`src/rtl/uart_loader.sv`:
```
// Boot loader: receives a framed program image over UART (8N1) and writes
// 24-bit words into the instruction ROM, holding the CPU until a frame checks out.
module uart_loader #(
  parameter int CLK_HZ       = 27000000,
  parameter int BAUD         = 115200,
  parameter int TIMEOUT_CLKS = 2700000
) (
  input  logic        clk,
  input  logic        rst,
  input  logic        uart_rx,
  output logic        prog_w_enable,
  output logic [7:0]  prog_w_addr,
  output logic [23:0] prog_w_data,
  output logic        cpu_hold,
  output logic        loaded,
  output logic        err
);

  localparam int CLKS_PER_BIT = CLK_HZ / BAUD;
  localparam int CW           = $clog2(CLKS_PER_BIT);
  localparam int TW           = $clog2(TIMEOUT_CLKS + 1);

  localparam logic [CW-1:0] BIT_LAST  = CW'(CLKS_PER_BIT - 1);
  localparam logic [CW-1:0] HALF_LAST = CW'(CLKS_PER_BIT / 2 - 1);
  localparam logic [TW-1:0] TMO_LAST  = TW'(TIMEOUT_CLKS - 1);
  localparam logic [7:0]    HEADER    = 8'hA5;

  typedef enum logic [1:0] {R_IDLE, R_START, R_DATA, R_STOP} rx_state_e;
  typedef enum logic [1:0] {L_IDLE, L_LEN, L_DATA, L_CSUM} ld_state_e;

  // ---------------------------------------------------------------------------
  // RX input synchronizer; idles high so reset does not look like a start bit
  // ---------------------------------------------------------------------------
  logic rx_meta_q, rx_sync_q;

  always_ff @(posedge clk or negedge rst) begin
    if (!rst) begin
      rx_meta_q <= 1'b1;
      rx_sync_q <= 1'b1;
    end else begin
      // NOTE: non-blocking assignments in clocked blocks so every flop samples
      // the pre-edge value; blocking here would collapse the two stages into one.
      rx_meta_q <= uart_rx;
      rx_sync_q <= rx_meta_q;
    end
  end

  // ---------------------------------------------------------------------------
  // RX FSM
  // ---------------------------------------------------------------------------
  rx_state_e     r_state_q, r_state_d;
  logic [CW-1:0] clk_cnt_q, clk_cnt_d;
  logic [2:0]    bit_cnt_q, bit_cnt_d;
  logic [7:0]    shift_q, shift_d;
  logic          rx_valid_q, rx_valid_d;
  logic          frame_err_q, frame_err_d;

  always_ff @(posedge clk or negedge rst) begin
    if (!rst) begin
      r_state_q   <= R_IDLE;
      clk_cnt_q   <= '0;
      bit_cnt_q   <= '0;
      shift_q     <= '0;
      rx_valid_q  <= 1'b0;
      frame_err_q <= 1'b0;
    end else begin
      r_state_q   <= r_state_d;
      clk_cnt_q   <= clk_cnt_d;
      bit_cnt_q   <= bit_cnt_d;
      shift_q     <= shift_d;
      rx_valid_q  <= rx_valid_d;
      frame_err_q <= frame_err_d;
    end
  end

  always_comb begin
    // NOTE: every signal gets a default before the case so no path leaves one
    // unassigned, which would otherwise infer a latch.
    r_state_d   = r_state_q;
    clk_cnt_d   = clk_cnt_q + 1'b1;
    bit_cnt_d   = bit_cnt_q;
    shift_d     = shift_q;
    rx_valid_d  = 1'b0;
    frame_err_d = 1'b0;
    unique case (r_state_q)
      R_IDLE: begin
        clk_cnt_d = '0;
        if (!rx_sync_q) r_state_d = R_START;
      end
      R_START: begin
        if (clk_cnt_q == HALF_LAST) begin
          clk_cnt_d = '0;
          bit_cnt_d = '0;
          r_state_d = rx_sync_q ? R_IDLE : R_DATA;
        end
      end
      R_DATA: begin
        if (clk_cnt_q == BIT_LAST) begin
          clk_cnt_d = '0;
          shift_d   = {rx_sync_q, shift_q[7:1]};
          bit_cnt_d = bit_cnt_q + 3'd1;
          if (bit_cnt_q == 3'd7) r_state_d = R_STOP;
        end
      end
      R_STOP: begin
        if (clk_cnt_q == BIT_LAST) begin
          clk_cnt_d   = '0;
          r_state_d   = R_IDLE;
          rx_valid_d  = rx_sync_q;
          frame_err_d = !rx_sync_q;
        end
      end
      default: r_state_d = R_IDLE;
    endcase
  end

  // ---------------------------------------------------------------------------
  // Loader FSM; shift_q holds the received byte while rx_valid_q pulses
  // ---------------------------------------------------------------------------
  ld_state_e     l_state_q, l_state_d;
  logic [7:0]    len_q, len_d;
  logic [7:0]    word_idx_q, word_idx_d;
  logic [1:0]    byte_cnt_q, byte_cnt_d;
  logic [15:0]   word_q, word_d;
  logic [7:0]    csum_q, csum_d;
  logic [TW-1:0] tmo_q, tmo_d;
  logic          prog_w_enable_q, prog_w_enable_d;
  logic [7:0]    prog_w_addr_q, prog_w_addr_d;
  logic [23:0]   prog_w_data_q, prog_w_data_d;
  logic          cpu_hold_q, cpu_hold_d;
  logic          loaded_q, loaded_d;
  logic          err_q, err_d;

  always_ff @(posedge clk or negedge rst) begin
    if (!rst) begin
      l_state_q       <= L_IDLE;
      len_q           <= '0;
      word_idx_q      <= '0;
      byte_cnt_q      <= '0;
      word_q          <= '0;
      csum_q          <= '0;
      tmo_q           <= '0;
      prog_w_enable_q <= 1'b0;
      prog_w_addr_q   <= '0;
      prog_w_data_q   <= '0;
      cpu_hold_q      <= 1'b1;
      loaded_q        <= 1'b0;
      err_q           <= 1'b0;
    end else begin
      l_state_q       <= l_state_d;
      len_q           <= len_d;
      word_idx_q      <= word_idx_d;
      byte_cnt_q      <= byte_cnt_d;
      word_q          <= word_d;
      csum_q          <= csum_d;
      tmo_q           <= tmo_d;
      prog_w_enable_q <= prog_w_enable_d;
      prog_w_addr_q   <= prog_w_addr_d;
      prog_w_data_q   <= prog_w_data_d;
      cpu_hold_q      <= cpu_hold_d;
      loaded_q        <= loaded_d;
      err_q           <= err_d;
    end
  end

  always_comb begin
    l_state_d       = l_state_q;
    len_d           = len_q;
    word_idx_d      = word_idx_q;
    byte_cnt_d      = byte_cnt_q;
    word_d          = word_q;
    csum_d          = csum_q;
    tmo_d           = (l_state_q == L_IDLE || rx_valid_q) ? '0 : tmo_q + 1'b1;
    prog_w_enable_d = 1'b0;
    prog_w_addr_d   = prog_w_addr_q;
    prog_w_data_d   = prog_w_data_q;
    cpu_hold_d      = cpu_hold_q;
    loaded_d        = loaded_q;
    err_d           = err_q;

    // A received byte outranks a timeout expiring on the same cycle.
    if (rx_valid_q) begin
      unique case (l_state_q)
        L_IDLE: begin
          if (shift_q == HEADER) begin
            cpu_hold_d = 1'b1;
            loaded_d   = 1'b0;
            err_d      = 1'b0;
            csum_d     = '0;
            word_idx_d = '0;
            byte_cnt_d = '0;
            l_state_d  = L_LEN;
          end
        end
        L_LEN: begin
          len_d     = shift_q;
          l_state_d = L_DATA;
        end
        L_DATA: begin
          word_d = {word_q[7:0], shift_q};
          csum_d = csum_q ^ shift_q;
          if (byte_cnt_q == 2'd2) begin
            byte_cnt_d      = '0;
            prog_w_enable_d = 1'b1;
            prog_w_addr_d   = word_idx_q;
            prog_w_data_d   = {word_q, shift_q};
            word_idx_d      = word_idx_q + 8'd1;
            // Length 0 wraps to 255 here, giving a 256-word frame.
            if (word_idx_q == len_q - 8'd1) l_state_d = L_CSUM;
          end else begin
            byte_cnt_d = byte_cnt_q + 2'd1;
          end
        end
        L_CSUM: begin
          if (shift_q == csum_q) begin
            loaded_d   = 1'b1;
            cpu_hold_d = 1'b0;
          end else begin
            err_d      = 1'b1;
            cpu_hold_d = 1'b1;
          end
          l_state_d = L_IDLE;
        end
        default: l_state_d = L_IDLE;
      endcase
    end else if (l_state_q != L_IDLE && (frame_err_q || tmo_q == TMO_LAST)) begin
      err_d      = 1'b1;
      cpu_hold_d = 1'b1;
      l_state_d  = L_IDLE;
    end
  end

  assign prog_w_enable = prog_w_enable_q;
  assign prog_w_addr   = prog_w_addr_q;
  assign prog_w_data   = prog_w_data_q;
  assign cpu_hold      = cpu_hold_q;
  assign loaded        = loaded_q;
  assign err           = err_q;

endmodule

```
`config.mk`:
```
export PLATFORM = ihp-sg13g2
export DESIGN_NAME = uart_loader
export DESIGN_NICKNAME = d
export VERILOG_FILES = /design/src/rtl/uart_loader.sv
export SDC_FILE = /design/constraint.sdc
export NUM_CORES = 1
export LEC_CHECK = 0
export ABC_AREA = 1
export ABC_CLOCK_PERIOD_IN_PS = 1700
export BUFFER_PORTS_ARGS = -buffer_cell sg13g2_buf_2
export CELL_PAD_IN_SITES_DETAIL_PLACEMENT = 1
export CELL_PAD_IN_SITES_GLOBAL_PLACEMENT = 1
export CORE_ASPECT_RATIO = 1.2
export CORE_UTILIZATION = 48
export CTS_CLUSTER_DIAMETER = 100
export CTS_CLUSTER_SIZE = 6
export DETAILED_ROUTE_END_ITERATION = 8
export PLACE_DENSITY = 0.79
export SLEW_MARGIN = 20
export SYNTH_ARGS = -nofsm -noshare
export SYNTH_HDL_FRONTEND = slang
export SYNTH_SLANG_ARGS = --single-unit
export TNS_END_PERCENT = 100
```
`constraint.sdc`:
```
create_clock -name clk -period 1.7 [get_ports clk]
set_input_delay 0.255 -clock clk [delete_from_list [all_inputs] [get_ports clk]]
set_output_delay 0.255 -clock clk [all_outputs]
set_load 0.05 [all_outputs]
```
==> metrics.md, run 1 <==
| Metric | Value |
|---|---|
| Max Transition Viols Final | `0` |
| Total clock buffers created by CTS | `49` |
| Required @ worst endpoint | `1.94 ns` |
| Vias | `4,529` |
| Worst Setup SP | `tmo_q[0]` |
| Initial Utilization | `49.5%` |
| Syn Nets | `603` |
| GPL Wtd Cong | `0.474` |
| Max-fanout violation count | `1` |
| Final wirelength | `19,600 microns` |
| Final hold vios | `0` |
| DRT Pass-1 Iters | `4` |
| Largest net degree at the start of global routing | `17` |
| HP Class | `primary input to flip-flop` |
| DRC errors left | `0` |
| CP Buf/Inv Count | `0` |
| CP Class | `flip-flop to flip-flop` |
| RSZ-0062 raised after global routing | `yes` |
| Slowest-stage cell, CP | `dfrbpq_2` |
| # nets final | `749` |
| Commonest non-fill, non-tap cell in the layout | `dfrbpq_1` |
| Die span in y | `194 microns` |
| Critical-path cell list | `nand2_2 -> nor3_2 -> nand4_1 -> nor3_2 -> nand4_1 -> nor3_2 -> nand3_1 -> nor3_2 -> nand2_2 -> nand2b_2 -> nor2b_2` |
| Crit path max-delay family | `simple AND/OR/NAND/NOR gates` |
| Yosys reg bits | `127` |
| Critical Path Most Common Cell | `nor3_2` |
| Via-per-instance ratio | `6.08` |
| CP peak stage delay | `0.19 ns` |
| Diode count | `0` |
| P_leak | `506 nW` |
| Crit Path Max Fanout | `4` |
| Netlist cell types | `26` |
| Buffers on Ports | `38` |
| Cells after Synth | `600` |
| Final WS setup | `-0.00522 ns` |
| Vias in the first global route | `4,917` |
| Metal4 Use GR | `0.260%` |
| Seq/Total Area, Yosys | `61.2%` |
| Max Freq | `0.586 GHz` |
| Failing checks | `max-fanout violations, negative setup slack` |
| Die area | `32,600 sq um` |
| Clk_skew | `0.0112 ns` |
| Critical path startpoint category | `flip-flop` |
| CTS Sinks | `127` |
| Global Route Metal2 Usage | `22.9%` |
| Cell row count | `41` |
| Worst vdd ir | `7400 uV` |
| Fillers | `1,276` |
| H-tree depth | `5` |
| Post-route clock period utilization | `100%` |
| PwrDens | `659 nW/um^2` |
| Global Route Usage Sum | `8.31%` |
| Reg clk slew, reported paths | `0.02 ns` |
| Core area | `20,500 sq um` |
| WP data arrival | `1.94 ns` |
| Pre-CTS setup slack | `0.0143 ns` |
| P&R area growth vs syn | `23.2%` |
| Detailed placer's ending HPWL | `13,200 microns` |
| DRT iter0 DRCs | `198` |
| Max transition margin | `86.4%` |
| Clk buf depth | `3` |
| Worst-margin pin slew | `0.340 ns` |
| Worst-Skew Late Latency | `0.36 ns` |
| Most frequent cells in the layout | `124 x dfrbpq_1, 91 x inv_1, 78 x nor2_1, 71 x buf_1, 61 x nand2_1` |
| CTS tree | `built` |
| I/O Pins | `39` |
| Syn_area_per_cell | `17.0 sq um` |
| Num tapcells | `0` |
| Metal3 usage | `11.4%` |
| RR Startpoint | `tmo_q[0]` |
| Max-Cap Viols | `0` |
| Status | `finished, violations left` |
| # setup viols final | `1` |
| Gr busiest metal | `Metal2` |
| Wirelength per Cell | `26.3 microns` |
| Yosys warns | `1` |
| Chip width | `168 microns` |
| Synthesized cell area | `10,200 sq um` |
| Hold path start | `uart_rx` |
| Antenna violations before repair | `0` |
| Total grt overflow | `0` |
| Fin crit period | `1.71 ns` |
| Crit path capture type | `flip-flop` |
| Final core area utilization | `61.0%` |
| Root buf cell | `buf_8` |
| First-pass GRT wire length | `31,800 microns` |
| DRT antenna net count | `0` |
| Fraction of layout cells with a size suffix above 1 | `15.2%` |
## cell usage after synthesis
master    number  area [sq um]
nand2b_2       1          14.5
xnor2_1       14           203
nor2_1        81           588
nand3_1       18           163
nor2b_1        5          45.4
nand2_2        2          21.8
a21oi_1       42           381
nor4_1         7          76.2
buf_1         18           131
o21ai_1       54           490
nand4_1        8          87.1
mux2_1         8           145
dfrbpq_1     127          6220
a21o_1         4          50.8
nand2_1       64           464
inv_1         91           495
a221oi_1       1          14.5
nor3_1        33           299
xor2_1         6          87.1
nand2b_1       6          54.4
a22oi_1        1          10.8
nor3_2         4          65.3
or2_1          1          9.07
or4_1          1          14.5
nand3b_1       2          25.4
nor2b_2        1          12.7
## final cells by class
cell class	count	area (sq um)	area share, %
Clock buffer	49	1500	12.0
Timing Repair Buffer	113	916	7.31
Clock inverter	1	5.44	0.0435
Multi-Input combinational cell	364	3380	27.0
Inverter	91	497	3.97
Sequential cell	127	6230	49.7
## per-layer routing
| metal | vias to the layer above | wire, microns | part of all wire (%) |
|---|---|---|---|
| Metal3 | 68 | 7460 | 38 |
| Metal1 | 2348 | - | - |
| Metal2 | 2113 | 11600 | 59 |
| Metal5 | - | 0 | 0 |
| Metal4 | 0 | 496 | 2.5 |
## worst reg2reg max path: stages, from the launching register on
cell	delay [ns]
dfrbpq_2	0.19
nand2_2	0.06
nor3_2	0.16
nand4_1	0.19
nor3_2	0.14
nand4_1	0.16
nor3_2	0.13
nand3_1	0.15
nor3_2	0.19
nand2_2	0.10
nand2b_2	0.04
nor2b_2	0.09
## sequential cells by signal, summed over array words and instances (netlist names)
name / flops
prog_w_data: 24
tmo_q: 22
word_q: 16
clk_cnt_q: 8
csum_q: 8
len_q: 8
prog_w_addr: 8
shift_q: 8
word_idx_q: 8
bit_cnt_q: 3
byte_cnt_q: 2
l_state_q: 2
r_state_q: 2
cpu_hold: 1
err: 1
frame_err_q: 1
loaded: 1
prog_w_enable: 1
rx_meta_q: 1
rx_sync_q: 1
rx_valid_q: 1
## power by group
part           total (mW)  internal [mW]  switching [mW]
Clock                3.90           2.78            1.11
Sequential           4.16           4.12          0.0314
Combinational       0.203         0.0576           0.145
Total                8.25           6.97            1.29
## timing repair
item / CTS / global route
resized for setup: 2 / 12
pin swaps: 0 / 12
hold buffers: 0 / 0
endpoints found under the hold margin: 0 / 0
setup endpoints to repair: 2 / 11
setup buffers: 0 / 13
## path summary, 6_finish.rpt
kind	to	slack, ns	cells after the start
max	tmo_q[21]	-0.005	11
min	rx_meta_q	0.02	2
max reg2reg	tmo_q[21]	-0.005	11
min reg2reg	rx_sync_q	0.19	0
max in group asynchronous	prog_w_enable	1.02	3
min in group asynchronous	bit_cnt_q[2]	0.26	2
## metrics by stage
step / total power [mW] / std cells / hold WS, ns / cell area, sq um / setup TNS, ns
CTS: 8.29 / 732 / 0.0123 / 12400 / 0
detailed placement: 4.39 / 682 / 0.186 / 10900 / 0
finish: 8.25 / 745 / 0.0236 / 12500 / -0.00522
floorplan: 4.29 / 600 / 0.184 / 10200 / 0
global route: 8.47 / 745 / 0.0113 / 12500 / -0.574
global placement: 4.37 / 682 / 0.184 / 10900 / 0
## kinds of logic (layout without fill, tap and decap cells)
group / Yosys count / in the layout / share of synthesized area (%)
simple gates: 234 / 234 / 19.1
buf+inv: 109 / 254 / 6.15
mux: 8 / 8 / 1.43
compound gates: 102 / 102 / 9.31
flops: 127 / 127 / 61.2
xor+xnor: 20 / 20 / 2.85
Note: power is estimated with default switching activity, not from simulation.
==> inputs of run 2 (changes only) <==
PLACE_DENSITY = 0.93   (was 0.79)
REMOVE_ABC_BUFFERS = 1   (was default)
==> run 2 against run 1 <==
Compared with the run above: the flow still finishes with violations (max-fanout violations, negative setup slack); global-route usage grew 1.8 points; hold slack better by 0.14 ns; final cell count increased by 2.4%; clock power up 2%; routed wire length rose by 36%; sequential power about the same; non-clock buffer count grew 18; clock-buffer cell count unchanged; power up 1.2%; sequential share of layout area shrank 0.65 points; critical path type unchanged.
==> metrics.md, run 2 (synthesis gave the netlist of run 1 again) <==
| Metric | Value |
|---|---|
| Status | `finished, violations left (unchanged)` |
| Failing checks | `max-fanout violations, negative setup slack (unchanged)` |
| GPL Wtd Cong | `0.465 (was 0.474)` |
| DRT Pass-1 Iters | `5 (was 4)` |
| Final WS setup | `-0.159 ns (was -0.00522 ns)` |
| Core area | `20,500 sq um (unchanged)` |
| Chip width | `168 microns (unchanged)` |
| Fraction of layout cells with a size suffix above 1 | `16.1% (was 15.2%)` |
| Metal3 Wirelength | `9030 microns (was 7460 microns)` |
| Max Transition Viols Final | `0 (unchanged)` |
| Required @ worst endpoint | `1.93 ns (was 1.94 ns)` |
| Fin crit period | `1.86 ns (was 1.71 ns)` |
| Metal2 Wirelength | `15,600 microns (was 11,600 microns)` |
| PwrDens | `658 nW/um^2 (was 659 nW/um^2)` |
| Buffers on Ports | `38 (unchanged)` |
| Fin Setup TNS | `-0.774 ns (was -0.00522 ns)` |
| Fillers | `1,288 (was 1,276)` |
| Slowest-stage cell, CP | `nor3_2 (was dfrbpq_2)` |
| Critical path startpoint category | `flip-flop (unchanged)` |
| I/O Pins | `39 (unchanged)` |
| Clk_skew | `0.0155 ns (was 0.0112 ns)` |
| Via-per-instance ratio | `7.07 (was 6.08)` |
| Largest net degree at the start of global routing | `17 (unchanged)` |
| Final hold vios | `0 (unchanged)` |
| Root buf cell | `buf_8 (unchanged)` |
| Post-route clock period utilization | `109% (was 100%)` |
| Global Route Usage Sum | `10.1% (was 8.31%)` |
| Wirelength per Cell | `34.9 microns (was 26.3 microns)` |
| Top layer reached by signal wires | `Metal5 (was Metal4)` |
| Critical-path cell list | `nand2_2 -> nor3_2 -> nand4_1 -> nor3_2 -> nand4_1 -> nor3_2 -> nand3_1 -> nor3_2 -> nand2_2 -> nand2b_2 -> nor2b_2 (unchanged)` |
| Commonest non-fill, non-tap cell in the layout | `dfrbpq_1 (unchanged)` |
| Cell row count | `41 (unchanged)` |
| # nets final | `767 (was 749)` |
| Crit path max-delay family | `simple AND/OR/NAND/NOR gates (unchanged)` |
| Multi-input gate area | `3400 sq um (was 3380 sq um)` |
| Initial Utilization | `49.5% (unchanged)` |
| CP Buf/Inv Count | `0 (unchanged)` |
| P_leak | `491 nW (was 506 nW)` |
| Detailed placer's ending HPWL | `14,200 microns (was 13,200 microns)` |
| P&R area growth vs syn | `24.8% (was 23.2%)` |
| Largest register FFs | `24 (unchanged)` |
| CTS Sinks | `127 (unchanged)` |
| Max transition margin | `88.7% (was 86.4%)` |
| Reg clk slew, reported paths | `0.03 ns (was 0.02 ns)` |
| Worst vdd ir | `5910 uV (was 7400 uV)` |
| Total area of sequential cells | `6230 sq um (about the same)` |
| Max-fanout violation count | `1 (unchanged)` |
| First-pass GRT wire length | `37,500 microns (was 31,800 microns)` |
| Die span in y | `194 microns (unchanged)` |
| DRT iter0 DRCs | `542 (was 198)` |
| Critical Path Most Common Cell | `nor3_2 (unchanged)` |
| CTS tree | `built (unchanged)` |
| Clk buf depth | `3 (unchanged)` |
| # setup viols final | `8 (was 1)` |
| Tot Pwr | `8.36 mW (was 8.25 mW)` |
| Placed instance count | `675 (was 682)` |
| CP Class | `flip-flop to flip-flop (unchanged)` |
| RSZ-0062 raised after global routing | `yes (unchanged)` |
| Die area | `32,600 sq um (unchanged)` |
| HP Class | `primary input to asynchronous set/reset pin (was primary input to flip-flop)` |
| Diode count | `0 (unchanged)` |
| Max Freq | `0.538 GHz (was 0.586 GHz)` |
| Final wirelength | `26,600 microns (was 19,600 microns)` |
| Worst-margin pin slew | `0.284 ns (was 0.340 ns)` |
| Num tapcells | `0 (unchanged)` |
| Hold WS | `0.159 ns (was 0.0236 ns)` |
| Non-filler cells in the finished layout | `763 (was 745)` |
| Max-Cap Viols | `0 (unchanged)` |
| Total grt overflow | `0 (unchanged)` |
| Vias | `5,392 (was 4,529)` |
| CP peak stage delay | `0.22 ns (was 0.19 ns)` |
| DRC errors left | `0 (unchanged)` |
| H-tree depth | `5 (unchanged)` |
| Worst-Skew Late Latency | `0.37 ns (was 0.36 ns)` |
| Metal4 routed WL | `1990 microns (was 496 microns)` |
| WP data arrival | `2.09 ns (was 1.94 ns)` |
| Antenna violations before repair | `0 (unchanged)` |
| Crit path capture type | `flip-flop (unchanged)` |
| DRT antenna net count | `0 (unchanged)` |
| Crit Path Max Fanout | `4 (unchanged)` |
| Vias in the first global route | `5,035 (was 4,917)` |
| Most frequent cells in the layout | `123 x dfrbpq_1, 92 x inv_1, 82 x buf_1, 76 x nor2_1, 61 x nand2_1 (was 124 x dfrbpq_1, 91 x inv_1, 78 x nor2_1, 71 x buf_1, 61 x nand2_1)` |
| Total clock buffers created by CTS | `49 (unchanged)` |
==> run 2: cell count changes in the layout (fill, tap and decap cells not counted), sizes merged <==
| cell | change |
|---|---|
| buf | +17 |
| dlygate4sd3 | +1 |
==> run 2: final timing paths <==
kind,slack [ns],end,start,cells after the start
setup / recovery,-0.16,tmo_q[21],tmo_q[0],11
hold / removal,0.16,clk_cnt_q[7],rst,1
setup reg to reg,-0.16,tmo_q[21],tmo_q[0],11
hold reg to reg,0.20,rx_sync_q,rx_meta_q,0
max in group asynchronous,0.93,csum_q[1],rst,3
min in group clk,0.20,rx_sync_q,rx_meta_q,0
==> run 2: layer usage <==
layer | track usage, % | vias up
Metal1 | - | 2383
Metal2 | 29.6 | 2693
Metal3 | 12.1 | 307
Metal4 | 0.630 | 9
Metal5 | 0 | -
==> run 2: repair_timing <==
action,4_1_cts,5_1_grt
hold buffers,1,0
resized for setup,6,14
cloned,0,0
endpoints found under the setup margin,7,21
pin swaps,4,15
setup buffers,3,35
hold endpoints to repair,1,0
==> run 2: area by class of cell <==
cell class | count | share of cell area, %
clock buffer | 49 | 11.8
clock inverter | 1 | 0.0429
inverter | 91 | 3.90
multi-input combinational | 364 | 26.8
sequential | 127 | 49.1
timing repair buffer | 131 | 8.40
==> run 2: per-stage QoR <==
step	setup WS, ns	utilization [%]	cell area, sq um
after floorplan	-1.34	-	10000
after global placement	0.170	52.7	10800
after detailed placement	0.00729	52.7	10800
after CTS	-0.00928	60.4	12400
after global routing	-0.340	61.8	12700
final	-0.159	61.8	12700
==> run 2: where the power goes <==
part	total, mW	switching [mW]	internal (mW)
sequential	4.16	0.0363	4.12
clock	3.98	1.19	2.79
combinational	0.219	0.160	0.0584
total	8.36	1.39	6.97
==> inputs of run 3 (changes only) <==
ABC_AREA = default   (was 1)
CORE_UTILIZATION = 49   (was 48)
GPL_TIMING_DRIVEN = 0   (was default)
==> run 3 against run 2 <==
Compared with the run above: the run ends with max-fanout violations unresolved; maximum frequency increased by 17%; global-route usage decreased by 0.54 points; routed wire length decreased by 15%; setup slack improved by 0.26 ns; sequential power about the same; final cell count decreased by 15%; critical path depth decreased by 4; first-iteration DRC count decreased by 37%; power decreased by 2.4%; die area increased by 0.75%; clock power decreased by 2%; synthesized cell count decreased by 8.7%; highest routed layer is now Metal4.
==> metrics.md, run 3 <==
| Metric | Value |
|---|---|
| Total grt overflow | `0 (unchanged)` |
| Slowest-stage cell, CP | `buf_1 (was nor3_2)` |
| Crit path capture type | `flip-flop (unchanged)` |
| Largest register FFs | `24 (unchanged)` |
| Detailed placer's ending HPWL | `14,100 microns (was 14,200 microns)` |
| PwrDens | `656 nW/um^2 (was 658 nW/um^2)` |
| CP peak stage delay | `0.24 ns (was 0.22 ns)` |
| Synthesized cell area | `10,500 sq um (was 10,200 sq um)` |
| Num tapcells | `0 (unchanged)` |
| Critical path startpoint category | `flip-flop (unchanged)` |
| Antenna violations before repair | `0 (unchanged)` |
| Metal3 Wirelength | `8270 microns (was 9030 microns)` |
| Main synth FF type | `dfrbpq_1 (unchanged)` |
| Initial Utilization | `49.6% (was 49.5%)` |
| Clk buf depth | `3 (unchanged)` |
| Final wirelength | `22,600 microns (was 26,600 microns)` |
| Crit Path Max Fanout | `8 (was 4)` |
| Most frequent cell after synthesis | `dfrbpq_1 (unchanged)` |
| Max-fanout violation count | `1 (unchanged)` |
| P_leak | `567 nW (was 491 nW)` |
| WP data arrival | `1.82 ns (was 2.09 ns)` |
| Fin crit period | `1.59 ns (was 1.86 ns)` |
| Crit path max-delay family | `buffers and inverters (was simple AND/OR/NAND/NOR gates)` |
| Total clock buffers created by CTS | `49 (unchanged)` |
| Most frequent cells in the layout | `124 x dfrbpq_1, 61 x o21ai_1, 52 x nor2_1, 47 x buf_2, 46 x mux2_1 (was 123 x dfrbpq_1, 92 x inv_1, 82 x buf_1, 76 x nor2_1, 61 x nand2_1)` |
| Root buf cell | `buf_8 (unchanged)` |
| Tot Pwr | `8.16 mW (was 8.36 mW)` |
| Failing checks | `max-fanout violations (was max-fanout violations, negative setup slack)` |
| Metal2 Wirelength | `13,200 microns (was 15,600 microns)` |
| Largest net degree at the start of global routing | `17 (unchanged)` |
| Synth top cells by count | `127 x dfrbpq_1, 61 x o21ai_1, 53 x nor2_1 (was 127 x dfrbpq_1, 91 x inv_1, 81 x nor2_1)` |
| Required @ worst endpoint | `1.93 ns (about the same)` |
| Die area | `32,900 sq um (was 32,600 sq um)` |
| P&R area growth vs syn | `18.7% (was 24.8%)` |
| Wirelength per Cell | `34.9 microns (about the same)` |
| Netlist cell types | `29 (was 26)` |
| Largest cells by area after synthesis | `dfrbpq_1 59%, mux2_1 8.0%, o21ai_1 5.3% (was dfrbpq_1 61%, nor2_1 5.8%, inv_1 4.9%)` |
| DRC errors left | `0 (unchanged)` |
| # nets final | `651 (was 767)` |
| Top layer reached by signal wires | `Metal4 (was Metal5)` |
| Worst-Skew Late Latency | `0.37 ns (about the same)` |
| Metal4 routed WL | `1110 microns (was 1990 microns)` |
| Status | `finished, violations left (unchanged)` |
| Via-per-instance ratio | `6.98 (was 7.07)` |
| Post-route clock period utilization | `93.8% (was 109%)` |
| First-pass GRT wire length | `35,400 microns (was 37,500 microns)` |
| Max Transition Viols Final | `0 (unchanged)` |
| H-tree depth | `5 (unchanged)` |
| Clk_skew | `0.0124 ns (was 0.0155 ns)` |
| Chip width | `169 microns (was 168 microns)` |
| # setup viols final | `0 (was 8)` |
| Vias | `4,513 (was 5,392)` |
| CP Class | `flip-flop to flip-flop (unchanged)` |
| I/O Pins | `39 (unchanged)` |
| HP Class | `flip-flop to flip-flop (was primary input to asynchronous set/reset pin)` |
| Critical-path cell list | `buf_1 -> nand2b_1 -> nor2_1 -> buf_1 -> buf_2 -> nand2_1 -> o21ai_1 (was nand2_2 -> nor3_2 -> nand4_1 -> nor3_2 -> nand4_1 -> nor3_2 -> nand3_1 -> nor3_2 -> nand2_2 -> nand2b_2 -> nor2b_2)` |
| Reg clk slew, reported paths | `0.02 ns (was 0.03 ns)` |
| Fillers | `1,242 (was 1,288)` |
| Die span in y | `195 microns (was 194 microns)` |
| RSZ-0062 raised after global routing | `no (was yes)` |
| Cell row count | `42 (was 41)` |
| CP Buf/Inv Count | `3 (was 0)` |
| Diode count | `0 (unchanged)` |
| Seq/Total Area, Yosys | `59.4% (was 61.2%)` |
| Fraction of layout cells with a size suffix above 1 | `16.1% (about the same)` |
| Synth top area share | `59.4% (was 61.2%)` |
| Commonest non-fill, non-tap cell in the layout | `dfrbpq_1 (unchanged)` |
| Final WS setup | `0.106 ns (was -0.159 ns)` |
| Global Route Usage Sum | `9.53% (was 10.1%)` |
| Pre-CTS setup slack | `-0.138 ns (was 0.00729 ns)` |
| Worst-margin pin slew | `0.347 ns (was 0.284 ns)` |
| Critical Path Most Common Cell | `buf_1 (was nor3_2)` |
| CTS Sinks | `127 (unchanged)` |
| Yosys reg bits | `127 (unchanged)` |
| Max-Cap Viols | `0 (unchanged)` |
| CTS tree | `built (unchanged)` |
| Worst vdd ir | `8500 uV (was 5910 uV)` |
| Syn_area_per_cell | `19.1 sq um (was 17.0 sq um)` |
| Final hold vios | `0 (unchanged)` |
| Core area | `21,100 sq um (was 20,500 sq um)` |
| DRT Pass-1 Iters | `4 (was 5)` |
| Vias in the first global route | `4,703 (was 5,035)` |
| Max Freq | `0.627 GHz (was 0.538 GHz)` |
| Cells after Synth | `548 (was 600)` |
| GPL Wtd Cong | `0.444 (was 0.465)` |
| Max transition margin | `86.1% (was 88.7%)` |
| Buffers on Ports | `38 (unchanged)` |
| DRT iter0 DRCs | `340 (was 542)` |
| Biggest area consumer among synthesized cells | `dfrbpq_1 (unchanged)` |
| DRT antenna net count | `0 (unchanged)` |
| Yosys warns | `1 (unchanged)` |
==> run 3: cell types whose count changed in the layout (fill, tap and decap cells not counted), sizes merged, moves of 13 or more <==
cell,before,now
inv,92,31
nor3,37,10
buf,179,137
a21oi,42,16
nand2,66,42
xnor2,14,27
mux2,8,46
nor2,81,54
==> run 3: repair_timing <==
| action | in CTS | in global routing |
|---|---|---|
| hold buffers | 0 | 1 |
| resized for setup | 6 | 7 |
| pin swaps | 0 | 2 |
| setup buffers | 0 | 4 |
| hold endpoints to repair | 0 | 1 |
| endpoints found under the setup margin | 24 | 28 |
==> run 3: kinds of logic (layout without fill, tap and decap cells) <==
kind of cell	count (synthesis)	in the layout	synth area share [%]
buffers and inverters	70	169	4.48
muxes	46	46	7.96
AOI/OAI and AO/OA	86	86	7.74
xor gates and xnor gates	45	45	6.23
and+or+nand+nor	174	174	14.2
DFF	127	127	59.4
==> run 3: metal layers <==
metal / global-route usage [%] / vias to the layer above
Metal1: - / 2140
Metal3: 12.0 / 173
Metal2: 27.6 / 2200
Metal4: 0.396 / 0
Metal5: 0 / -
==> run 3: worst paths after layout <==
check,slack (ns),to,cells after the start,start
min,0.19,rx_sync_q,0,rx_meta_q
min reg2reg,0.19,rx_sync_q,0,rx_meta_q
min in group asynchronous,0.41,prog_w_data[1],3,rst
max,0.11,csum_q[6],7,l_state_q[1]
max in group asynchronous,0.83,prog_w_data[13],5,rst
max reg2reg,0.11,csum_q[6],7,l_state_q[1]
==> run 3: cell type report <==
class / instances / area [sq um] / share of cell area [%]
Clock buffer: 49 / 1500 / 12.1
Inverter: 30 / 163 / 1.31
Clock inverter: 1 / 5.44 / 0.0437
Multi-Input combinational cell: 351 / 3800 / 30.6
Sequential cell: 127 / 6230 / 50.0
Timing Repair Buffer: 89 / 740 / 5.95
==> run 3: power breakdown <==
| group | internal (mW) | switching (mW) | total (mW) |
|---|---|---|---|
| Sequential | 4.09 | 0.0349 | 4.13 |
| Clock | 2.79 | 1.12 | 3.91 |
| Combinational | 0.0380 | 0.0872 | 0.125 |
| Total | 6.91 | 1.24 | 8.16 |
==> run 3: through the flow <==
stage | setup TNS [ns] | area (sq um) | utilization [%] | instances | hold slack, ns
after floorplan | -18.31 | 10200 | - | 508 | 0.184
after global placement | -80.92 | 10500 | 49.8 | 546 | 0.186
after detailed placement | -0.991 | 10900 | 51.4 | 592 | 0.185
after CTS | -0.00304 | 12400 | 58.7 | 642 | 0.000848
after global routing | 0 | 12400 | 58.9 | 647 | 0.193
final | 0 | 12400 | 58.9 | 647 | 0.191
